[config.mk]
export PLATFORM = asap7
export DESIGN_NAME = regfile_wb_arbiter_flat
export DESIGN_NICKNAME = d
export VERILOG_FILES = /design/src/rtl/regfile_wb_arbiter_if.sv /design/src/rtl/regfile_wb_arbiter.sv /design/src/flat_wrapper.sv
export SDC_FILE = /design/constraint.sdc
export NUM_CORES = 1
export LEC_CHECK = 0
export BUFFER_PORTS_ARGS = -buffer_cell BUFx2_ASAP7_75t_R
export CAP_MARGIN = 20
export CORE_ASPECT_RATIO = 1.4
export CORE_UTILIZATION = 23
export CORNER = BC
export CTS_CLUSTER_SIZE = 20
export DETAILED_ROUTE_END_ITERATION = 8
export GPL_ROUTABILITY_DRIVEN = 1
export MAX_ROUTING_LAYER = M5
export PLACE_DENSITY = 0.5
export SLEW_MARGIN = 20
export SYNTH_ARGS = -nofsm -noshare
export SYNTH_HDL_FRONTEND = slang
export SYNTH_SLANG_ARGS = --single-unit
[constraint.sdc]
# times in ps, capacitances in fF
create_clock -name clk -period 370 [get_ports clk]
set_input_delay 37 -clock clk [delete_from_list [all_inputs] [get_ports clk]]
set_output_delay 37 -clock clk [all_outputs]
set_load 1 [all_outputs]
[src/rtl/regfile_wb_arbiter_if.sv]
// rtl/regfile_wb_arbiter_if.sv - bus bundle for the register file write-back arbiter
// Purpose: groups the three requester handshakes, flush and the register file
//          write port so the arbiter and its users share one typed connection.
// Signals:
//   flush                                  discard all queued requests
//   alu_/mem_/lnk_ valid, ready, addr, data requester handshakes (addr 3b, data 16b)
//   RegWr, addr3, wb_data                  registered register file write port
//   busy[7:0]                              per-register pending-write flags
//   idle                                   nothing queued and no write in progress
// Modports: master = requesters/register file side, slave = arbiter side.
interface regfile_wb_arbiter_if;
  logic        flush;

  logic        alu_valid;
  logic        alu_ready;
  logic [2:0]  alu_addr;
  logic [15:0] alu_data;

  logic        mem_valid;
  logic        mem_ready;
  logic [2:0]  mem_addr;
  logic [15:0] mem_data;

  logic        lnk_valid;
  logic        lnk_ready;
  logic [2:0]  lnk_addr;
  logic [15:0] lnk_data;

  logic        RegWr;
  logic [2:0]  addr3;
  logic [15:0] wb_data;
  logic [7:0]  busy;
  logic        idle;

  modport master (
    output flush,
    output alu_valid, alu_addr, alu_data,
    output mem_valid, mem_addr, mem_data,
    output lnk_valid, lnk_addr, lnk_data,
    input  alu_ready, mem_ready, lnk_ready,
    input  RegWr, addr3, wb_data, busy, idle
  );

  modport slave (
    input  flush,
    input  alu_valid, alu_addr, alu_data,
    input  mem_valid, mem_addr, mem_data,
    input  lnk_valid, lnk_addr, lnk_data,
    output alu_ready, mem_ready, lnk_ready,
    output RegWr, addr3, wb_data, busy, idle
  );
endinterface

[src/rtl/regfile_wb_arbiter.sv]
// rtl/regfile_wb_arbiter.sv - round-robin write-back arbiter for the 8 x 16 register file
// Purpose: three requesters (0 = ALU, 1 = memory load, 2 = PC link) each push
//          into a DEPTH-entry FIFO; a round-robin arbiter pops one entry per
//          cycle into a registered write stage that drives the register file.
// Ports:
//   clk    rising-edge clock
//   rst_n  asynchronous active-low reset
//   bus    regfile_wb_arbiter_if.slave (requesters, flush, write port, busy, idle)
// Parameters:
//   DEPTH    entries per requester FIFO (power of 2, >= 2)
//   ZERO_RO  when 1, writes to R0 use an arbitration slot but never raise RegWr
module regfile_wb_arbiter #(
  parameter int DEPTH   = 2,
  parameter bit ZERO_RO = 1'b1
) (
  input logic                 clk,
  input logic                 rst_n,
  regfile_wb_arbiter_if.slave bus
);

  localparam int PW = $clog2(DEPTH);
  localparam int CW = PW + 1;
  localparam logic [CW-1:0] FULL_CNT = CW'(DEPTH);

  // Requester inputs gathered into indexable form (0 = alu, 1 = mem, 2 = lnk)
  logic [2:0]  in_valid;
  logic [2:0]  in_addr [3];
  logic [15:0] in_data [3];

  assign in_valid   = {bus.lnk_valid, bus.mem_valid, bus.alu_valid};
  assign in_addr[0] = bus.alu_addr;
  assign in_addr[1] = bus.mem_addr;
  assign in_addr[2] = bus.lnk_addr;
  assign in_data[0] = bus.alu_data;
  assign in_data[1] = bus.mem_data;
  assign in_data[2] = bus.lnk_data;

  // FIFO storage and bookkeeping
  logic [2:0]    fifo_addr_q [3][DEPTH];
  logic [2:0]    fifo_addr_d [3][DEPTH];
  logic [15:0]   fifo_data_q [3][DEPTH];
  logic [15:0]   fifo_data_d [3][DEPTH];
  logic [PW-1:0] wr_ptr_q [3];
  logic [PW-1:0] wr_ptr_d [3];
  logic [PW-1:0] rd_ptr_q [3];
  logic [PW-1:0] rd_ptr_d [3];
  logic [CW-1:0] count_q [3];
  logic [CW-1:0] count_d [3];

  // Arbiter pointer and write stage
  logic [1:0]  rr_q, rr_d;
  logic        regwr_q, regwr_d;
  logic [2:0]  addr3_q, addr3_d;
  logic [15:0] wb_data_q, wb_data_d;

  logic [2:0]  full;
  logic [2:0]  nonempty;
  logic [2:0]  push;
  logic [2:0]  pop;
  logic        win_valid;
  logic [1:0]  win_idx;
  logic [1:0]  scan0, scan1, scan2;
  logic [7:0]  busy_v;

  function automatic logic [1:0] inc3(input logic [1:0] i);
    return (i == 2'd2) ? 2'd0 : i + 2'd1;
  endfunction

  always_comb begin
    full     = '0;
    nonempty = '0;
    for (int r = 0; r < 3; r++) begin
      full[r]     = (count_q[r] == FULL_CNT);
      nonempty[r] = (count_q[r] != '0);
    end
  end

  // Readiness is purely a function of FIFO occupancy; a pop in the same
  // cycle does not free a slot for a push.
  assign push = in_valid & ~full & {3{~bus.flush}};

  // Round-robin scan order starting at the pointer
  assign scan0 = rr_q;
  assign scan1 = inc3(rr_q);
  assign scan2 = inc3(scan1);

  always_comb begin
    win_valid = 1'b1;
    win_idx   = scan0;
    if (nonempty[scan0]) begin
      win_idx = scan0;
    end else if (nonempty[scan1]) begin
      win_idx = scan1;
    end else if (nonempty[scan2]) begin
      win_idx = scan2;
    end else begin
      win_valid = 1'b0;
    end
  end

  assign pop = win_valid ? (3'b001 << win_idx) : 3'b000;

  // Pointer advances past the winner, holds when nothing is pending or on flush
  assign rr_d = (win_valid && !bus.flush) ? inc3(win_idx) : rr_q;

  always_comb begin
    fifo_addr_d = fifo_addr_q;
    fifo_data_d = fifo_data_q;
    wr_ptr_d    = wr_ptr_q;
    rd_ptr_d    = rd_ptr_q;
    count_d     = count_q;
    for (int r = 0; r < 3; r++) begin
      if (bus.flush) begin
        wr_ptr_d[r] = '0;
        rd_ptr_d[r] = '0;
        count_d[r]  = '0;
      end else begin
        if (push[r]) begin
          fifo_addr_d[r][wr_ptr_q[r]] = in_addr[r];
          fifo_data_d[r][wr_ptr_q[r]] = in_data[r];
          wr_ptr_d[r] = wr_ptr_q[r] + 1'b1;
        end
        if (pop[r]) begin
          rd_ptr_d[r] = rd_ptr_q[r] + 1'b1;
        end
        case ({push[r], pop[r]})
          2'b10:   count_d[r] = count_q[r] + 1'b1;
          2'b01:   count_d[r] = count_q[r] - 1'b1;
          default: count_d[r] = count_q[r];
        endcase
      end
    end
  end

  // Write stage: the winning entry is loaded even during flush so a write
  // already selected completes; R0 entries occupy the slot silently.
  always_comb begin
    regwr_d   = 1'b0;
    addr3_d   = addr3_q;
    wb_data_d = wb_data_q;
    if (win_valid) begin
      addr3_d   = fifo_addr_q[win_idx][rd_ptr_q[win_idx]];
      wb_data_d = fifo_data_q[win_idx][rd_ptr_q[win_idx]];
      regwr_d   = !(ZERO_RO && (addr3_d == 3'd0));
    end
  end

  always_ff @(posedge clk or negedge rst_n) begin
    if (!rst_n) begin
      for (int r = 0; r < 3; r++) begin
        wr_ptr_q[r] <= '0;
        rd_ptr_q[r] <= '0;
        count_q[r]  <= '0;
      end
      rr_q      <= 2'd0;
      regwr_q   <= 1'b0;
      addr3_q   <= 3'd0;
      wb_data_q <= 16'd0;
    end else begin
      wr_ptr_q  <= wr_ptr_d;
      rd_ptr_q  <= rd_ptr_d;
      count_q   <= count_d;
      rr_q      <= rr_d;
      regwr_q   <= regwr_d;
      addr3_q   <= addr3_d;
      wb_data_q <= wb_data_d;
    end
  end

  // Entry payloads need no reset: occupancy counters gate every use.
  always_ff @(posedge clk) begin
    fifo_addr_q <= fifo_addr_d;
    fifo_data_q <= fifo_data_d;
  end

  // Busy: walk only the occupied slots of each FIFO, oldest first
  always_comb begin
    busy_v = '0;
    for (int r = 0; r < 3; r++) begin
      for (int k = 0; k < DEPTH; k++) begin
        if (CW'(k) < count_q[r]) begin
          busy_v[fifo_addr_q[r][rd_ptr_q[r] + PW'(k)]] = 1'b1;
        end
      end
    end
    if (regwr_q) begin
      busy_v[addr3_q] = 1'b1;
    end
    if (ZERO_RO) begin
      busy_v[0] = 1'b0;
    end
  end

  assign bus.alu_ready = ~full[0];
  assign bus.mem_ready = ~full[1];
  assign bus.lnk_ready = ~full[2];
  assign bus.RegWr     = regwr_q;
  assign bus.addr3     = addr3_q;
  assign bus.wb_data   = wb_data_q;
  assign bus.busy      = busy_v;
  assign bus.idle      = (nonempty == 3'b000) && !regwr_q;

endmodule

[src/flat_wrapper.sv]
// flat-port wrapper written by rule: the top's interface ports become plain ports
module regfile_wb_arbiter_flat 
#(
  parameter int DEPTH   = 2,
  parameter bit ZERO_RO = 1'b1
)
  (clk, rst_n, bus_flush, bus_alu_valid, bus_alu_addr, bus_alu_data, bus_mem_valid, bus_mem_addr, bus_mem_data, bus_lnk_valid, bus_lnk_addr, bus_lnk_data, bus_alu_ready, bus_mem_ready, bus_lnk_ready, bus_RegWr, bus_addr3, bus_wb_data, bus_busy, bus_idle);
  regfile_wb_arbiter_if bus_i ();
  input logic clk;
  input logic rst_n;
  input wire logic [$bits(bus_i.flush)-1:0] bus_flush;
  input wire logic [$bits(bus_i.alu_valid)-1:0] bus_alu_valid;
  input wire logic [$bits(bus_i.alu_addr)-1:0] bus_alu_addr;
  input wire logic [$bits(bus_i.alu_data)-1:0] bus_alu_data;
  input wire logic [$bits(bus_i.mem_valid)-1:0] bus_mem_valid;
  input wire logic [$bits(bus_i.mem_addr)-1:0] bus_mem_addr;
  input wire logic [$bits(bus_i.mem_data)-1:0] bus_mem_data;
  input wire logic [$bits(bus_i.lnk_valid)-1:0] bus_lnk_valid;
  input wire logic [$bits(bus_i.lnk_addr)-1:0] bus_lnk_addr;
  input wire logic [$bits(bus_i.lnk_data)-1:0] bus_lnk_data;
  output wire logic [$bits(bus_i.alu_ready)-1:0] bus_alu_ready;
  output wire logic [$bits(bus_i.mem_ready)-1:0] bus_mem_ready;
  output wire logic [$bits(bus_i.lnk_ready)-1:0] bus_lnk_ready;
  output wire logic [$bits(bus_i.RegWr)-1:0] bus_RegWr;
  output wire logic [$bits(bus_i.addr3)-1:0] bus_addr3;
  output wire logic [$bits(bus_i.wb_data)-1:0] bus_wb_data;
  output wire logic [$bits(bus_i.busy)-1:0] bus_busy;
  output wire logic [$bits(bus_i.idle)-1:0] bus_idle;
  assign bus_i.flush = bus_flush;
  assign bus_i.alu_valid = bus_alu_valid;
  assign bus_i.alu_addr = bus_alu_addr;
  assign bus_i.alu_data = bus_alu_data;
  assign bus_i.mem_valid = bus_mem_valid;
  assign bus_i.mem_addr = bus_mem_addr;
  assign bus_i.mem_data = bus_mem_data;
  assign bus_i.lnk_valid = bus_lnk_valid;
  assign bus_i.lnk_addr = bus_lnk_addr;
  assign bus_i.lnk_data = bus_lnk_data;
  assign bus_alu_ready = bus_i.alu_ready;
  assign bus_mem_ready = bus_i.mem_ready;
  assign bus_lnk_ready = bus_i.lnk_ready;
  assign bus_RegWr = bus_i.RegWr;
  assign bus_addr3 = bus_i.addr3;
  assign bus_wb_data = bus_i.wb_data;
  assign bus_busy = bus_i.busy;
  assign bus_idle = bus_i.idle;
  regfile_wb_arbiter #(.DEPTH(DEPTH), .ZERO_RO(ZERO_RO)) u_core (.clk(clk), .rst_n(rst_n), .bus(bus_i));
endmodule
==> metrics, run 1 <==
r2r setup slk 37 ps; vias 8099; Final Util 0.277; worst path cell trace INVx1, AND2x2, AOI21x1, AO33x2, AO21x1, OR4x1, BUFx2; Critical-path top delay cell DFFASRHQNx1; internal power 2.96 mW; Clock Tree Buf Depth 2; XOR/XNOR Fraction of Synth Area 0.0196; post-route ant nets 0; largest family of logic cells by synthesized area compound AO/OA/AOI/OAI gates; Congestion Overflow GR 0; Worst path max stage delay 69 ps; PD cells 35400 nW/um^2; Area after DPL 125 um^2; clk root buf BUFx8; area of the multi-input gates 60.0 um^2; Mean Syn Cell Area 0.134 um^2; Setup Buffers After CTS 0; Layout Cell Area excl Fill 137 um^2; Clk pwr share 0.158; CTS tree done; Die ar. 592 um^2; sequential area share after synthesis 0.403; Core Area 492 um^2; DRT Wirelength 2.90 mm; post-synthesis adder-cell area fraction 0; switching power 1.87 mW; fin. max-slew vios 0; Max-Cap Viols 0; register area 46.1 um^2; Final Hold Viols 0; Setup WS pre-CTS 47.0 ps; Slew @ Worst Pin 142 ps; Ant. Diodes 0; initial DRC count 141; uppermost layer routed M5; CTS Buf Count 17; Die W 20.9 um; largest net degree at the start of global routing 40; wire per inst 2.36 um; clk sinks 148; first-pass GRT wire length 4.33 mm; DRC 0; Compound-Gate Fraction of Synth Area 0.277; combinational power share 0.552; fill count 2255; fin crit period 334 ps; worst-skew pair later-pin latency 59 ps; register bit total from synthesis 148; total track usage 0.0774; Critical Path RT 333 ps; M3 wire len 1.53 mm; Final period util 0.904; WL M4 158 um; Final nets 1085; Critical Path Source Type register; LEAKAGE 77.5 nW; synthesized cell area 115 um^2; io pins 95; status finished clean; Vias per Instance 6.59; post-synthesis simple-gate area fraction 0.227; height of the die 28.4 um; worst setup slack after layout 35.7 ps; Critical Path Sink Type output pin; Ys Warns 1; cts repair resizes 0; post-layout total power 4.84 mW; setup tns final 0 ps; CP arrival 297 ps; WL M2 1.11 mm; main flop type after synthesis DFFHQNx1; sw frac 0.388; Post-synth ARST share 0.230; clock skew 4.93 ps; post-DP HPWL 2.21 mm; Hold/Removal Path Class primary input to register; Post-Syn Instances 857; share of cells above drive strength 1 0.367; Max Fclk 2990 MHz; highest net fanout along the worst path 11; most frequent cells in the layout BUFx2 (160), AO21x1 (141), NOR2x1 (128), DFFHQNx1 (114), INVx1 (74); vias in the first global route 7627; Initial Utilization 0.233; unrepaired setup endpoints after global routing no; Layout Area Growth over Synthesis 19.2%; clock-pin slew on the worst setup and hold paths 11 ps; Worst slew margin 0.557; Max rail drop VDD 9.97 mV; DRT Pass-1 Iters 4; IO Port Bufs 93; critical path class register to output pin; H-tree depth 4; Distinct cells, synth 41; gpl congestion 0.673; commonest non-fill, non-tap cell in the layout BUFx2; final setup violation count 0; num rows 97; Sequential Power Share 0.290
final timing paths:
path                                                      start  cells after the start                                end
worst max register to register    u_core.count_q[1]$_DFFE_PN0P_                      7  u_core.bus.wb_data[4]$_DFFE_PN0P_
worst min register to register  u_core.fifo_data_q[2]$_DFFE_PP_                      2    u_core.fifo_data_q[2]$_DFFE_PP_
max in group asynchronous                                 rst_n                      2  u_core.bus.wb_data[9]$_DFFE_PN0P_
worst max-delay path             u_core.rd_ptr_q[0]$_DFFE_PN0P_                      7                        bus_busy[6]
min in group asynchronous                                 rst_n                      2     u_core.wr_ptr_q[2]$_DFFE_PN0P_
worst min-delay path                           bus_alu_data[10]                      3   u_core.fifo_data_q[90]$_DFFE_PP_
power groups by stage:
stage | logic (mW) | registers [mW] | clock network (mW)
finish | 2.67 | 1.40 | 0.763
global placement | 2.66 | 1.43 | 0
global route | 2.80 | 1.43 | 0.792
CTS | 2.69 | 1.41 | 0.774
floorplan | 2.45 | 1.35 | 0
detailed placement | 2.67 | 1.43 | 0
final cells by class:
cell class              instances  area share
flip-flops and latches        148       0.338
tie cells                      35      0.0112
clock buffers                  22      0.0442
inverters                      74      0.0237
well taps                     194      0.0414
repair buffers                172      0.0946
clock inverters                10     0.00790
multi-input cells             574       0.439
critical path, delay by kind of cell, from the launching register on:
family | cells | cell delay [ps]
compound gates | 3 | 62
flops | 1 | 69
buf+inv | 2 | 55
simple gates | 2 | 51
per-layer routing:
metal  vias to the layer above  global-route usage
M1                        3244                   -
M2                        4439               0.124
M3                         353               0.133
M4                          63              0.0124
M5                           0              0.0174
M6                           0                   -
M7                           -                   -
Yosys cell counts (16+ instances only):
master,count,share of area
OR2x2,33,0.025
AND2x2,66,0.050
AO222x2,18,0.027
AO221x1,17,0.022
INVx1,74,0.028
DFFASRHQNx1,34,0.11
OAI21x1,34,0.035
DFFHQNx1,114,0.29
AOI21x1,16,0.016
NOR2x1,128,0.098
AO21x1,141,0.11
BUFx2,42,0.027
AO31x2,16,0.033
sequential cells by signal, indices dropped and copies added (netlist names):
register / flops
u_core.bus.RegWr: 1
u_core.bus.addr3: 3
u_core.bus.wb_data: 16
u_core.count_q: 6
u_core.fifo_addr_q: 18
u_core.fifo_data_q: 96
u_core.rd_ptr_q: 3
u_core.rr_q: 2
u_core.wr_ptr_q: 3
stage by stage:
stage,std cells,hold WS (ps)
floorplan,890,20.1
detailed placement,1132,46.6
finish,1229,2.82
global route,1229,0.623
CTS,1229,0.0841
global placement,1132,46.4
cells by family (layout without fill, tap and decap cells):
family          Yosys count  count (layout)
other cells               2              35
flops                   148             148
simple gates            286             286
buf+inv                 133             278
compound gates          274             274
xor+xnor                 14              14
timing repair:
item / 4_1_cts / 5_1_grt
hold buffers: 65 / 0
endpoints found under the setup margin: 0 / 0
endpoints found under the hold margin: 117 / 0
Power figures use the tool's default switching activity.
==> run 2, diff against run 1 <==
- CORE_MARGIN: not set -> 1.5
- CORE_UTILIZATION: 23 -> 64
- PLACE_DENSITY: 0.5 -> 0.95
- RECOVER_POWER: not set -> 100
==> run 2 against run 1 <==
- utilization grew 50 points
- global-route usage increased by 8.7 points
- fmax fell by 6.0%
- wire length rose by 0.48%
- cell count shrank 2.7%
- cell area grew 0.29%
- sequential cell count unchanged
- sequential power about the same
- combinational power grew 2%
- via count grew 13%
- first-iteration DRC count up 72%
- critical path depth rose by 1
- highest routed layer unchanged
==> metrics, run 2 (same netlist as run 1, synthesis figures left out) <==
switching power 1.97 mW (+5.3%); Sequential Power Share 0.298 (+0.008); Clock Tree Buf Depth 2 (unchanged); clock skew 5.50 ps (+0.563 ps); DRT Wirelength 2.92 mm (+0.48%); LEAKAGE 76.8 nW (-0.87%); Congestion Overflow GR 0 (unchanged); register area 46.1 um^2 (unchanged); Die ar. 269 um^2 (-55%); most frequent cells in the layout BUFx2 (212), AO21x1 (141), NOR2x1 (128), DFFHQNx1 (114), INVx1 (74); Max rail drop VDD 18.6 mV (+87%); Layout Area Growth over Synthesis 19.6%; clk sinks 148 (unchanged); fill count 710 (-69%); worst path cell trace AND2x4, OR4x2, NAND3x1, BUFx2, AND5x1, AO21x1, XNOR2x2, AND2x2; area of the multi-input gates 59.7 um^2 (-0.36%); Clk pwr share 0.128 (-0.030); Critical-path top delay cell DFFASRHQNx1; critical path class register to register; clock-pin slew on the worst setup and hold paths 14 ps (+3 ps); Die W 14.3 um (-31%); status finished clean; Max-Cap Viols 0 (unchanged); Critical Path Sink Type register; top cell family by delay on the critical path simple AND/OR/NAND/NOR gates; Critical Path RT 421 ps (+88 ps); final setup violation count 0 (unchanged); H-tree depth 4 (unchanged); post-DP HPWL 1.85 mm (-16%); highest net fanout along the worst path 27 (+16); post-route ant nets 0 (unchanged); share of cells above drive strength 1 0.390 (+0.0227); combinational power share 0.574 (+0.022); CTS tree done; commonest non-fill, non-tap cell in the layout BUFx2; total track usage 0.165 (+0.0872); worst-skew pair later-pin latency 66 ps (+6 ps); first-pass GRT wire length 4.37 mm (+1.1%); internal power 2.78 mW (-6.1%); unrepaired setup endpoints after global routing no; CTS Buf Count 17 (unchanged); height of the die 18.8 um (-34%); Max Fclk 2810 MHz (-6.0%); vias 9148 (+13%); Critical Path Source Type register; largest net degree at the start of global routing 39 (-2.5%); number of flip-flops under the largest register name 96 (unchanged); Worst slew margin 0.532 (-0.0255); IO Port Bufs 93 (unchanged); Core Area 177 um^2 (-64%); CP arrival 406 ps (+109 ps); DRT Pass-1 Iters 5 (+1); WP buf/inv 1 (-1); Setup Buffers After CTS 0 (unchanged); Final period util 0.961 (+0.0572); Hold/Removal Path Class primary input to register; Initial Utilization 0.648 (+0.415); fin crit period 355 ps (+21.2 ps); Ant. Diodes 0 (unchanged); vias in the first global route 8338 (+9.3%); Worst path max stage delay 69 ps (about the same); Vias per Instance 7.65 (+16%); gpl congestion 0.663 (-1.5%); Hold Slack 1.92 ps (-0.904 ps); setup tns final 0 ps (unchanged); Largest Register u_core.fifo_data_q; DRC 0 (unchanged); Final nets 1130 (+4.1%); wire per inst 2.44 um (+3.3%); PD cells 34700 nW/um^2 (-2.0%); Slew @ Worst Pin 150 ps (+8.15 ps); Final Hold Viols 0 (unchanged); fin. max-slew vios 0 (unchanged); sw frac 0.415 (+0.0276); initial DRC count 243 (+72%); io pins 95 (unchanged); clk root buf BUFx4; num rows 58 (-40%)
==> run 2: path summary, 6_finish.rpt <==
kind / to / from / depth (start not counted) / slack [ps]
min in group asynchronous: u_core.rd_ptr_q[2]$_DFFE_PN0P_ / rst_n / 3 / 8
setup / recovery: u_core.count_q[1]$_DFFE_PN0P_ / u_core.count_q[1]$_DFFE_PN0P_ / 8 / 15
hold reg to reg: u_core.fifo_data_q[2]$_DFFE_PP_ / u_core.fifo_data_q[2]$_DFFE_PP_ / 2 / 49
hold / removal: u_core.fifo_data_q[16]$_DFFE_PP_ / bus_lnk_data[0] / 3 / 2
max in group asynchronous: u_core.bus.wb_data[11]$_DFFE_PN0P_ / rst_n / 3 / 319
setup reg to reg: u_core.count_q[1]$_DFFE_PN0P_ / u_core.count_q[1]$_DFFE_PN0P_ / 8 / 15
==> run 2: through the flow <==
| step | setup slack [ps] | instance area (um^2) | power (mW) | std cells | utilization |
|---|---|---|---|---|---|
| 2_1_floorplan | 115 | 116 | 3.80 | 890 | - |
| 3_3_place_gp | 63.3 | 122 | 4.02 | 1053 | 0.692 |
| 3_5_place_dp | 59.2 | 122 | 4.06 | 1053 | 0.692 |
| 4_1_cts | 27.9 | 136 | 4.70 | 1174 | 0.768 |
| 5_1_grt | 9.75 | 137 | 4.85 | 1196 | 0.775 |
| 6_report | 14.5 | 137 | 4.75 | 1196 | 0.775 |
==> run 2: metal layers <==
metal  track usage  wire, um
M2           0.228       807
M3           0.302      1650
M4          0.0265       286
M5          0.0504       172
M6               -         0
M7               -         0
==> run 2: timing repair <==
action,in CTS,in global routing
gates resized for setup,0,0
endpoints found under the hold margin,141,40
endpoints found under the setup margin,0,0
hold buffers,89,22
==> run 2: final cells by class <==
type | count | share of cell area
Timing Repair Buffer | 217 | 0.116
Clock inverter | 15 | 0.0267
Multi-Input combinational cell | 574 | 0.436
Inverter | 74 | 0.0236
Tap cell | 116 | 0.0247
Clock buffer | 17 | 0.0246
Sequential cell | 148 | 0.337
Tie cell | 35 | 0.0112
==> run 2: power by group through the flow <==
stage | logic [mW] | registers [mW] | clock network (mW)
2_1_floorplan | 2.45 | 1.35 | 0
6_report | 2.73 | 1.42 | 0.608
5_1_grt | 2.80 | 1.43 | 0.623
4_1_cts | 2.69 | 1.41 | 0.603
3_5_place_dp | 2.63 | 1.43 | 0
3_3_place_gp | 2.60 | 1.42 | 0
==> run 2: worst reg2reg max path, stage delays in order (launching register included) <==
cell and delay [ps]:
DFFASRHQNx1 69, AND2x4 28, OR4x2 38, NAND3x1 59, BUFx2 56, AND5x1 43, AO21x1 14, XNOR2x2 21
AND2x2 14
